===== src/rtl/cpu_ctrl_pkg.sv =====
// Shared decode constants and control-word types for the decode/control pipeline.
// Opcode and funct values follow the MIPS-I encoding. ALU codes are 4 bits.
package cpu_ctrl_pkg;

    // Primary opcodes, taken from instr[31:26]
    localparam logic [5:0] OP_RTYPE = 6'h00;
    localparam logic [5:0] OP_J     = 6'h02;
    localparam logic [5:0] OP_JAL   = 6'h03;
    localparam logic [5:0] OP_BEQ   = 6'h04;
    localparam logic [5:0] OP_BNE   = 6'h05;
    localparam logic [5:0] OP_ADDI  = 6'h08;
    localparam logic [5:0] OP_ADDIU = 6'h09;
    localparam logic [5:0] OP_ANDI  = 6'h0C;
    localparam logic [5:0] OP_ORI   = 6'h0D;
    localparam logic [5:0] OP_XORI  = 6'h0E;
    localparam logic [5:0] OP_LW    = 6'h23;
    localparam logic [5:0] OP_SW    = 6'h2B;

    // R-type function codes, taken from instr[5:0]
    localparam logic [5:0] FN_SLL   = 6'h00;
    localparam logic [5:0] FN_SRL   = 6'h02;
    localparam logic [5:0] FN_SRA   = 6'h03;
    localparam logic [5:0] FN_SLLV  = 6'h04;
    localparam logic [5:0] FN_SRLV  = 6'h06;
    localparam logic [5:0] FN_SRAV  = 6'h07;
    localparam logic [5:0] FN_JR    = 6'h08;
    localparam logic [5:0] FN_ADD   = 6'h20;
    localparam logic [5:0] FN_ADDU  = 6'h21;
    localparam logic [5:0] FN_SUB   = 6'h22;
    localparam logic [5:0] FN_SUBU  = 6'h23;
    localparam logic [5:0] FN_AND   = 6'h24;
    localparam logic [5:0] FN_OR    = 6'h25;
    localparam logic [5:0] FN_XOR   = 6'h26;
    localparam logic [5:0] FN_NOR   = 6'h27;
    localparam logic [5:0] FN_SLT   = 6'h2A;

    // ALU operation codes
    localparam logic [3:0] ALU_AND  = 4'b0000;
    localparam logic [3:0] ALU_OR   = 4'b0001;
    localparam logic [3:0] ALU_ADD  = 4'b0010;
    localparam logic [3:0] ALU_XOR  = 4'b0011;
    localparam logic [3:0] ALU_SLL  = 4'b0100;
    localparam logic [3:0] ALU_SRL  = 4'b0101;
    localparam logic [3:0] ALU_SUB  = 4'b0110;
    localparam logic [3:0] ALU_SLT  = 4'b0111;
    localparam logic [3:0] ALU_SRA  = 4'b1000;
    localparam logic [3:0] ALU_BEQ  = 4'b1001;
    localparam logic [3:0] ALU_BNE  = 4'b1010;
    localparam logic [3:0] ALU_ILL  = 4'b1011;
    localparam logic [3:0] ALU_NOR  = 4'b1100;

    // Decoded control bits for one instruction
    typedef struct packed {
        logic       reg_write;
        logic       mem_to_reg;
        logic       mem_write;
        logic       branch;
        logic       branch_ne;
        logic       jump;
        logic       jump_reg;
        logic       link;
        logic       alu_src;
        logic       alu_src_shamt;
        logic       reg_dst;
        logic [3:0] alu_ctrl;
    } ctrl_word_t;

    // One pipeline slot: qualifier, illegal flag and the control word
    typedef struct packed {
        logic       valid;
        logic       illegal;
        ctrl_word_t ctrl;
    } stage_t;

    localparam ctrl_word_t CTRL_NOP    = '0;
    localparam stage_t     STAGE_EMPTY = '0;

    // Register-to-register ALU op writing rd; shamt selects the shift-amount operand
    function automatic ctrl_word_t r_alu(input logic [3:0] alu, input logic use_shamt);
        ctrl_word_t w;
        w               = CTRL_NOP;
        w.reg_write     = 1'b1;
        w.reg_dst       = 1'b1;
        w.alu_src_shamt = use_shamt;
        w.alu_ctrl      = alu;
        return w;
    endfunction

    // Immediate ALU op writing rt
    function automatic ctrl_word_t i_alu(input logic [3:0] alu);
        ctrl_word_t w;
        w           = CTRL_NOP;
        w.reg_write = 1'b1;
        w.alu_src   = 1'b1;
        w.alu_ctrl  = alu;
        return w;
    endfunction

endpackage


===== src/rtl/ctrl_decode.sv =====
// Combinational instruction decoder: maps a 32-bit instruction to a control
// word plus an illegal flag. Unrecognised encodings produce no side effects.
module ctrl_decode
    import cpu_ctrl_pkg::*;
(
    input  logic [31:0] instr,
    output ctrl_word_t  ctrl,
    output logic        illegal
);

    logic [5:0] op;
    logic [5:0] funct;
    // Register and immediate fields do not influence control decode
    logic       unused_fields;

    assign op            = instr[31:26];
    assign funct         = instr[5:0];
    assign unused_fields = ^instr[25:6];

    // Decode opcode, then funct for R-type; anything else is illegal
    always_comb begin
        ctrl    = CTRL_NOP;
        illegal = 1'b0;
        case (op)
            OP_RTYPE: begin
                case (funct)
                    FN_ADD, FN_ADDU: ctrl = r_alu(ALU_ADD, 1'b0);
                    FN_SUB, FN_SUBU: ctrl = r_alu(ALU_SUB, 1'b0);
                    FN_AND:          ctrl = r_alu(ALU_AND, 1'b0);
                    FN_OR:           ctrl = r_alu(ALU_OR,  1'b0);
                    FN_XOR:          ctrl = r_alu(ALU_XOR, 1'b0);
                    FN_NOR:          ctrl = r_alu(ALU_NOR, 1'b0);
                    FN_SLT:          ctrl = r_alu(ALU_SLT, 1'b0);
                    FN_SLL:          ctrl = r_alu(ALU_SLL, 1'b1);
                    FN_SRL:          ctrl = r_alu(ALU_SRL, 1'b1);
                    FN_SRA:          ctrl = r_alu(ALU_SRA, 1'b1);
                    FN_SLLV:         ctrl = r_alu(ALU_SLL, 1'b0);
                    FN_SRLV:         ctrl = r_alu(ALU_SRL, 1'b0);
                    FN_SRAV:         ctrl = r_alu(ALU_SRA, 1'b0);
                    FN_JR: begin
                        ctrl.jump_reg = 1'b1;
                        ctrl.alu_ctrl = ALU_AND;
                    end
                    default: begin
                        illegal       = 1'b1;
                        ctrl.alu_ctrl = ALU_ILL;
                    end
                endcase
            end
            OP_ADDI, OP_ADDIU: ctrl = i_alu(ALU_ADD);
            OP_ANDI:           ctrl = i_alu(ALU_AND);
            OP_ORI:            ctrl = i_alu(ALU_OR);
            OP_XORI:           ctrl = i_alu(ALU_XOR);
            OP_LW: begin
                ctrl            = i_alu(ALU_ADD);
                ctrl.mem_to_reg = 1'b1;
            end
            OP_SW: begin
                ctrl.mem_write = 1'b1;
                ctrl.alu_src   = 1'b1;
                ctrl.alu_ctrl  = ALU_ADD;
            end
            OP_BEQ: begin
                ctrl.branch   = 1'b1;
                ctrl.alu_ctrl = ALU_BEQ;
            end
            OP_BNE: begin
                ctrl.branch    = 1'b1;
                ctrl.branch_ne = 1'b1;
                ctrl.alu_ctrl  = ALU_BNE;
            end
            OP_J: begin
                ctrl.jump     = 1'b1;
                ctrl.alu_ctrl = ALU_AND;
            end
            OP_JAL: begin
                ctrl.jump      = 1'b1;
                ctrl.link      = 1'b1;
                ctrl.reg_write = 1'b1;
                ctrl.alu_ctrl  = ALU_AND;
            end
            default: begin
                illegal       = 1'b1;
                ctrl.alu_ctrl = ALU_ILL;
            end
        endcase
    end

endmodule


===== src/rtl/decode_control_pipe.sv =====
// Decode stage followed by a STAGES-deep control register chain. Stall holds
// the whole chain, flush empties it, reset clears everything. A saturating
// counter tracks illegal instructions accepted into the first stage.
module decode_control_pipe
    import cpu_ctrl_pkg::*;
#(
    parameter int STAGES = 1,
    parameter int ALUC_W = 4,
    parameter int CNT_W  = 8
) (
    input  logic              clk,
    input  logic              rst,
    input  logic              instr_valid,
    input  logic [31:0]       instr,
    input  logic              stall,
    input  logic              flush,
    output logic              valid_o,
    output logic              reg_write,
    output logic              mem_to_reg,
    output logic              mem_write,
    output logic              branch,
    output logic              branch_ne,
    output logic              jump,
    output logic              jump_reg,
    output logic              link,
    output logic [ALUC_W-1:0] alu_control,
    output logic              alu_src,
    output logic              alu_src_shamt,
    output logic              reg_dst,
    output logic              illegal,
    output logic [CNT_W-1:0]  illegal_count
);

    ctrl_word_t       dec_ctrl;
    logic             dec_illegal;
    stage_t           head_entry;
    stage_t           tail_entry;
    logic             accept_illegal;
    logic [CNT_W-1:0] illegal_count_reg;

    ctrl_decode u_decode (
        .instr   (instr),
        .ctrl    (dec_ctrl),
        .illegal (dec_illegal)
    );

    // Non-qualified cycles enter the chain as clean bubbles
    always_comb begin
        head_entry = STAGE_EMPTY;
        if (instr_valid) begin
            head_entry.valid   = 1'b1;
            head_entry.illegal = dec_illegal;
            head_entry.ctrl    = dec_ctrl;
        end
    end

    genvar gi;
    generate
        for (gi = 0; gi < STAGES; gi++) begin : g_stage
            stage_t stage_next;
            stage_t stage_reg;

            if (gi == 0) begin : g_head
                assign stage_next = head_entry;
            end else begin : g_link
                assign stage_next = g_stage[gi-1].stage_reg;
            end

            // Stage register: reset and flush empty it, stall holds it
            always_ff @(posedge clk) begin
                if (rst) begin
                    stage_reg <= STAGE_EMPTY;
                end else if (flush) begin
                    stage_reg <= STAGE_EMPTY;
                end else if (!stall) begin
                    stage_reg <= stage_next;
                end
            end
        end
    endgenerate

    assign tail_entry = g_stage[STAGES-1].stage_reg;

    // Outputs come straight from the last stage, gated to zero on bubbles
    always_comb begin
        valid_o       = tail_entry.valid;
        reg_write     = 1'b0;
        mem_to_reg    = 1'b0;
        mem_write     = 1'b0;
        branch        = 1'b0;
        branch_ne     = 1'b0;
        jump          = 1'b0;
        jump_reg      = 1'b0;
        link          = 1'b0;
        alu_src       = 1'b0;
        alu_src_shamt = 1'b0;
        reg_dst       = 1'b0;
        illegal       = 1'b0;
        alu_control   = '0;
        if (tail_entry.valid) begin
            reg_write        = tail_entry.ctrl.reg_write;
            mem_to_reg       = tail_entry.ctrl.mem_to_reg;
            mem_write        = tail_entry.ctrl.mem_write;
            branch           = tail_entry.ctrl.branch;
            branch_ne        = tail_entry.ctrl.branch_ne;
            jump             = tail_entry.ctrl.jump;
            jump_reg         = tail_entry.ctrl.jump_reg;
            link             = tail_entry.ctrl.link;
            alu_src          = tail_entry.ctrl.alu_src;
            alu_src_shamt    = tail_entry.ctrl.alu_src_shamt;
            reg_dst          = tail_entry.ctrl.reg_dst;
            illegal          = tail_entry.illegal;
            alu_control[3:0] = tail_entry.ctrl.alu_ctrl;
        end
    end

    // An illegal entry counts once, at the moment it is accepted into stage 1
    assign accept_illegal = instr_valid && dec_illegal && !stall && !flush;

    // Saturating illegal-instruction counter; later flushes never undo a count
    always_ff @(posedge clk) begin
        if (rst) begin
            illegal_count_reg <= '0;
        end else if (accept_illegal && (illegal_count_reg != '1)) begin
            illegal_count_reg <= illegal_count_reg + 1'b1;
        end
    end

    assign illegal_count = illegal_count_reg;

endmodule


===== config.mk =====
export PLATFORM = ihp-sg13g2
export DESIGN_NAME = decode_control_pipe
export DESIGN_NICKNAME = d
export VERILOG_FILES = /design/src/rtl/cpu_ctrl_pkg.sv /design/src/rtl/ctrl_decode.sv /design/src/rtl/decode_control_pipe.sv
export SDC_FILE = /design/constraint.sdc
export NUM_CORES = 1
export LEC_CHECK = 0
export BUFFER_PORTS_ARGS = -buffer_cell sg13g2_buf_1
export CAP_MARGIN = 20
export CORE_MARGIN = 20
export CORE_UTILIZATION = 52
export CTS_BUF_LIST = sg13g2_buf_8 sg13g2_buf_16
export DETAILED_ROUTE_END_ITERATION = 12
export MAX_ROUTING_LAYER = Metal4
export PLACE_DENSITY = 0.82
export SETUP_SLACK_MARGIN = 0.3
export SLEW_MARGIN = 10
export SYNTH_ARGS = -nofsm -noshare
export SYNTH_HDL_FRONTEND = slang
export SYNTH_SLANG_ARGS = --single-unit
export TNS_END_PERCENT = 10

===== constraint.sdc =====
create_clock -name clk -period 4.29 [get_ports clk]
set_clock_uncertainty 0.15 [all_clocks]
set_input_delay 0.858 -clock clk [delete_from_list [all_inputs] [get_ports clk]]
set_output_delay 0.858 -clock clk [all_outputs]
set_load 0.02 [all_outputs]

==> metrics, run 1 <==
status finished, final reports clean; dpl cell area 0.00353 mm²; CP cell instances buf_1 > buf_1 > or2_2 > nor4_2 > inv_2 > o21ai_1 > nand3_1 > mux2_1; Final ANT Viol Nets 0; Yosys cell types 34; CTS tree done; unrepaired setup endpoints after global routing no; first-pass GRT wire length 9.68 mm; I/O pin count 62; vias in the first global route 1693; FP Rows 19; flop2flop setup slack 2.89 ns; critical path launch point type input pin; # H-tree levels 2; Metal2 wire length 3.08 mm; area leader, netlist dfrbpq_1; mapped cell area 0.00310 mm²; WL final 5.89 mm; pin count of the biggest net entering global routing 9; max-slew violation count 0; Metal4 wire length 176 µm; fraction of the mapped netlist area in simple logic gates 0.345; Int Pwr 422 µW; port buffer count 41; Max stage delay cell, worst path o21ai_1; most frequent cell after synthesis nor2_1; vias per cell 5.56; setup violators final 0; Syn-to-layout area delta 18.5%; Crit path depth 8; initial core utilization 0.562; Yosys reg bits 25; CP max FO 6; Setup CP Type input pin to register; fraction of layout cells with a size suffix above 1 0.0470; Max-slew headroom 0.860; Reg clk slew, reported paths 0.03 ns; CP required 4.17 ns; Initial DRT Pass Iterations 4; Critical Path Start instr[29]; leak pwr 0.123 µW; Crit Reg-Reg Startpoint illegal_count[3]$_SDFFE_PP0P_; total CTS buffers 5; clk buf depth 2; Final TNS setup 0 ns; Clock power frac 0.288; depth of the worst register-to-register path 6; RR Endpoint illegal_count[2]$_SDFFE_PP0P_; Final Hold Vio Count 0; CP Capture Type register; Root Driver buf_8; CTS Hold Bufs 0; Seq/Total Area, Yosys 0.395; Die Span X 117 µm; CP most frequent cell buf_1; power per cell area 139 mW/mm²; switching part of the total 0.174; final core utilization 0.665; number of flip-flops in the largest register 16; initial drt markers 140; die area 0.0137 mm²; Worst-Margin Slew 0.351 ns; residual DRC count 0; # fillers 318; total track usage 0.0850; postcts setup bufs 0; Die H 117 µm; Metal3 WL 2.63 mm; grt ovf 0; max-fanout violation count 0; Post-layout nets 334; XOR/XNOR Fraction of Synth Area 0; Avg WL per Cell 19.8 µm; fmax 445 MHz; CP bufs+invs 3; gp weighted congestion 0.627; Final period util 0.524; Hold Path Class register to register; Mean Syn Cell Area 13.9 µm²; Vias 1657; critical path arrival 2.13 ns; Post-synth top flop dfrbpq_1; critical path endpoint illegal_count[0]$_SDFFE_PP0P_; Yosys top cell area share 0.395; Tapcells 0; fin area 0.00367 mm²; number of inserted diodes 0; logic gate share of total power 0.087; Synth top cells by count nor2_1, dfrbpq_1, a21oi_1; clock sinks 25; Synth Instances 223; Max-Cap Viols 0; mux cell area share after synthesis 0.0416; Syn. warnings 1; largest family of logic cells by synthesized area simple AND/OR/NAND/NOR gates; minimum clock period 2.25 ns; Top Metal Used Metal4; Clk Latency, worst-skew pair 0.14 ns; initial antenna violation count 0; Compound-Gate Fraction of Synth Area 0.150; Post-CTS Resized 0; Sequential Power Share 0.625; slowest stage delay, CP 0.28 ns; peak supply drop 0.000920 V; P_sw 89.1 µW; Post-DP HPWL 4.73 mm; family with the most delay on the worst path simple AND/OR/NAND/NOR gates; Core ar. 0.00552 mm²; synth top area cells dfrbpq_1, nor2_1, a21oi_1
[tightest hold or removal path: stages (launching register included)]
cell	delay, ns
dfrbpq_1	0.18
nand2_1	0.04
a21oi_1	0.05
[metrics by stage]
stage / hold slack [ns] / instances / power (µW) / setup WS, ns
after global routing: 0.165 / 298 / 528 / 1.96
after CTS: 0.151 / 298 / 512 / 2.05
after floorplan: 0.127 / 247 / 354 / 2.30
final: 0.152 / 298 / 511 / 2.04
after detailed placement: 0.141 / 290 / 366 / 1.89
after global placement: 0.145 / 290 / 365 / 1.89
[layer usage]
| metal | global-route usage | vias to the layer above |
|---|---|---|
| Metal3 | 0.0942 | 40 |
| Metal2 | 0.158 | 707 |
| Metal4 | 0 | 0 |
| Metal5 | - | - |
| Metal1 | - | 910 |
[cell type report]
cell class	instances	area, µm²	share of cell area
clock buffers	5	118	0.0321
multi-input cells	173	1660	0.453
tie cells	25	181	0.0495
inverters	12	67.1	0.0183
flip-flops and latches	25	1220	0.334
clock inverters	3	16.3	0.00445
repair buffers	55	399	0.109
[cells by family (layout without fill, tap and decap cells)]
logic type             Yosys count  after routing
AND/OR/NAND/NOR                120            120
AO/OA/AOI/OAI                   46             46
flip-flops                      25             25
buffers and inverters           24             75
multiplexers                     7              7
other                            1             25
[placed cells by master, fill, tap and decap left out, drive strengths merged]
cell type / netlist / routed
nand2b: 8 / 8
or2: 7 / 7
buf: 12 / 60
a221oi: 4 / 4
nand2: 16 / 16
or3: 1 / 1
nor3: 11 / 11
tiehi: 1 / 25
nor2b: 12 / 12
a22oi: 10 / 10
a21o: 2 / 2
o21ai: 12 / 12
nand3b: 1 / 1
nand4: 1 / 1
and2: 17 / 17
and4: 1 / 1
inv: 12 / 15
dfrbpq: 25 / 25
nor2: 30 / 30
mux2: 7 / 7
nor4: 9 / 9
and3: 2 / 2
a21oi: 18 / 18
nand3: 4 / 4
[power groups by stage]
stage | Sequential [µW] | Clock (µW) | Combinational, µW
floorplan | 323 | 0 | 31.0
global placement | 323 | 0 | 42.7
detailed placement | 323 | 0 | 43.5
CTS | 320 | 149 | 43.8
global route | 320 | 159 | 50.0
finish | 320 | 147 | 44.4
[how the worst min path moves through the flow]
stage                                                     start                                    end  depth (start not counted)
after detailed placement  g_stage[0].stage_reg[11]$_SDFFE_PP0N_  g_stage[0].stage_reg[11]$_SDFFE_PP0N_                          2
final                     g_stage[0].stage_reg[11]$_SDFFE_PP0N_  g_stage[0].stage_reg[11]$_SDFFE_PP0N_                          2
after global placement    g_stage[0].stage_reg[11]$_SDFFE_PP0N_  g_stage[0].stage_reg[11]$_SDFFE_PP0N_                          2
after floorplan           g_stage[0].stage_reg[11]$_SDFFE_PP0N_  g_stage[0].stage_reg[11]$_SDFFE_PP0N_                          2
after global routing              illegal_count[7]$_SDFFE_PP0P_          illegal_count[7]$_SDFFE_PP0P_                          2
after CTS                 g_stage[0].stage_reg[11]$_SDFFE_PP0N_  g_stage[0].stage_reg[11]$_SDFFE_PP0N_                          2
Note: power is estimated with default switching activity, not from simulation.
==> run 2: changes to the inputs <==
--- a/config.mk
+++ b/config.mk
@@ -8,11 +8,11 @@
 export BUFFER_PORTS_ARGS = -buffer_cell sg13g2_buf_1
 export CAP_MARGIN = 20
 export CORE_MARGIN = 20
-export CORE_UTILIZATION = 52
+export CORE_UTILIZATION = 47
 export CTS_BUF_LIST = sg13g2_buf_8 sg13g2_buf_16
 export DETAILED_ROUTE_END_ITERATION = 12
 export MAX_ROUTING_LAYER = Metal4
-export PLACE_DENSITY = 0.82
+export PLACE_DENSITY = 0.78
 export SETUP_SLACK_MARGIN = 0.3
 export SLEW_MARGIN = 10
 export SYNTH_ARGS = -nofsm -noshare
==> constraint.sdc (replaced) <==
create_clock -name clk -period 1.89 [get_ports clk]
set_clock_uncertainty 0.15 [all_clocks]
set_input_delay 0.378 -clock clk [delete_from_list [all_inputs] [get_ports clk]]
set_output_delay 0.378 -clock clk [all_outputs]
set_load 0.02 [all_outputs]
==> metrics, run 2 (synthesized netlist as in run 1, its figures left out) <==
Max-slew headroom 0.894 (+0.0341); Hold Path Class register to register; Die Span X 121 µm (+3.4%); Crit Reg-Reg Startpoint illegal_count[3]$_SDFFE_PP0P_; total track usage 0.0832 (-0.00181); number of inserted diodes 0 (unchanged); final core utilization 0.618 (-0.0467); flop2flop setup slack 0.50 ns (-2.39 ns); Metal3 WL 2.53 mm (-3.8%); Avg WL per Cell 20.3 µm (+3.0%); CP bufs+invs 2 (-1); leak pwr 0.154 µW (+25%); Max stage delay cell, worst path nor4_2; total CTS buffers 5 (unchanged); worst hold start illegal_count[7]$_SDFFE_PP0P_; CP cell instances buf_1 > or2_2 > nor4_2 > nand3_1 > buf_1 > o21ai_1 > o21ai_1 > nor2_1; CP Capture Type register; peak supply drop 0.00229 V (+150%); status finished, final reports clean; max-slew violation count 0 (unchanged); # H-tree levels 2 (unchanged); Root Driver buf_8; Final TNS setup 0 ns (unchanged); family with the most delay on the worst path simple AND/OR/NAND/NOR gates; critical path arrival 1.45 ns (-0.68 ns); minimum clock period 1.58 ns; Initial DRT Pass Iterations 5 (+1); I/O pin count 62 (unchanged); initial drt markers 111 (-21%); Metal4 wire length 268 µm (+52%); Final ANT Viol Nets 0 (unchanged); die area 0.0147 mm² (+6.9%); Post-layout nets 345 (+3.3%); Top Metal Used Metal4; Syn-to-layout area delta 21.7%; RR Endpoint illegal_count[2]$_SDFFE_PP0P_; vias per cell 5.54 (-0.42%); first-pass GRT wire length 9.87 mm (+2.0%); Hold Crit Endpoint illegal_count[7]$_SDFFE_PP0P_; Post-DP HPWL 4.90 mm (+3.6%); Die H 121 µm (+3.4%); initial core utilization 0.508 (-0.0535); most frequent cells in the layout buf_1, nor2_1, dfrbpq_1, tiehi, a21oi_1; pin count of the biggest net entering global routing 9 (unchanged); Final Hold Vio Count 0 (unchanged); Final period util 0.838; slowest stage delay, CP 0.21 ns (-0.07 ns); initial antenna violation count 0 (unchanged); gp weighted congestion 0.612 (-2.3%); Worst-Margin Slew 0.265 ns (-0.0855 ns); critical path launch point type input pin; FP Rows 20 (+1); fmax 631 MHz; clock sinks 25 (unchanged); unrepaired setup endpoints after global routing yes; CP max FO 7 (+1); Clk Latency, worst-skew pair 0.14 ns (about the same); vias in the first global route 1682 (-0.65%); grt ovf 0 (unchanged); Max-Cap Viols 0 (unchanged); commonest non-fill, non-tap cell in the layout buf_1; Tapcells 0 (unchanged); setup violators final 0 (unchanged); CTS tree done; port buffer count 41 (unchanged); fraction of layout cells with a size suffix above 1 0.0647 (+0.0177); residual DRC count 0 (unchanged); hold path cells 2 (unchanged); Metal2 wire length 3.49 mm (+13%); CP required 1.76 ns (-2.41 ns); max-fanout violation count 0 (unchanged); number of flip-flops in the largest register 16 (unchanged); power per cell area 311 mW/mm² (+120%); clk buf depth 2 (unchanged); WL final 6.29 mm (+6.8%); Setup CP Type input pin to register; Vias 1711 (+3.3%); Reg clk slew, reported paths 0.03 ns (about the same); depth of the worst register-to-register path 6 (unchanged); Core ar. 0.00610 mm² (+11%)
==> run 2: worst max path at each step <==
stage	cells after the start	slack, ns	to	start
floorplan	7	0.38	illegal_count[4]$_SDFFE_PP0P_	instr[1]
global placement	8	0.12	illegal_count[4]$_SDFFE_PP0P_	instr[28]
detailed placement	8	0.12	g_stage[0].stage_reg[3]$_SDFFE_PP0N_	instr[26]
CTS	8	0.30	illegal_count[4]$_SDFFE_PP0P_	instr[31]
global route	8	0.24	g_stage[0].stage_reg[14]$_SDFFE_PP0N_	instr[29]
finish	8	0.31	g_stage[0].stage_reg[14]$_SDFFE_PP0N_	instr[29]
==> run 2: tightest hold or removal path: stages, from the launching register on <==
cell and delay (ns):
dfrbpq_1 0.18, inv_1 0.04, a21oi_1 0.05
==> run 2: metrics by stage <==
stage	total power (µW)	instance area (µm²)	setup slack (ns)	hold WS, ns	instances
finish	1170	3770	0.306	0.151	309
global route	1210	3770	0.239	0.177	309
CTS	1170	3710	0.301	0.154	304
detailed placement	833	3570	0.116	0.144	295
global placement	832	3570	0.125	0.141	295
floorplan	803	3270	0.384	0.127	247
==> run 2: repair_timing <==
item,4_1_cts,5_1_grt
hold buffers,0,0
gates resized for setup,0,6
setup buffers,1,5
pin swaps,2,3
setup endpoints to repair,3,13
cloned,0,0
==> run 2: routing by layer <==
layer | vias to the layer above | global-route usage
Metal1 | 933 | -
Metal2 | 724 | 0.158
Metal4 | 0 | 0.00132
Metal3 | 54 | 0.0885
Metal5 | - | -
==> run 2: area by class of cell <==
type / instances / area [µm²]
clock buffer: 5 / 118
clock inverter: 3 / 16.3
fill: 358 / 2330
inverter: 12 / 68.9
multi-input combinational: 173 / 1680
sequential: 25 / 1220
tie: 25 / 181
timing repair buffer: 66 / 484
==> run 2: power breakdown <==
| part | switching, µW | internal, µW |
|---|---|---|
| registers | 2.92 | 723 |
| clock network | 138 | 200 |
| logic | 69.4 | 39.0 |
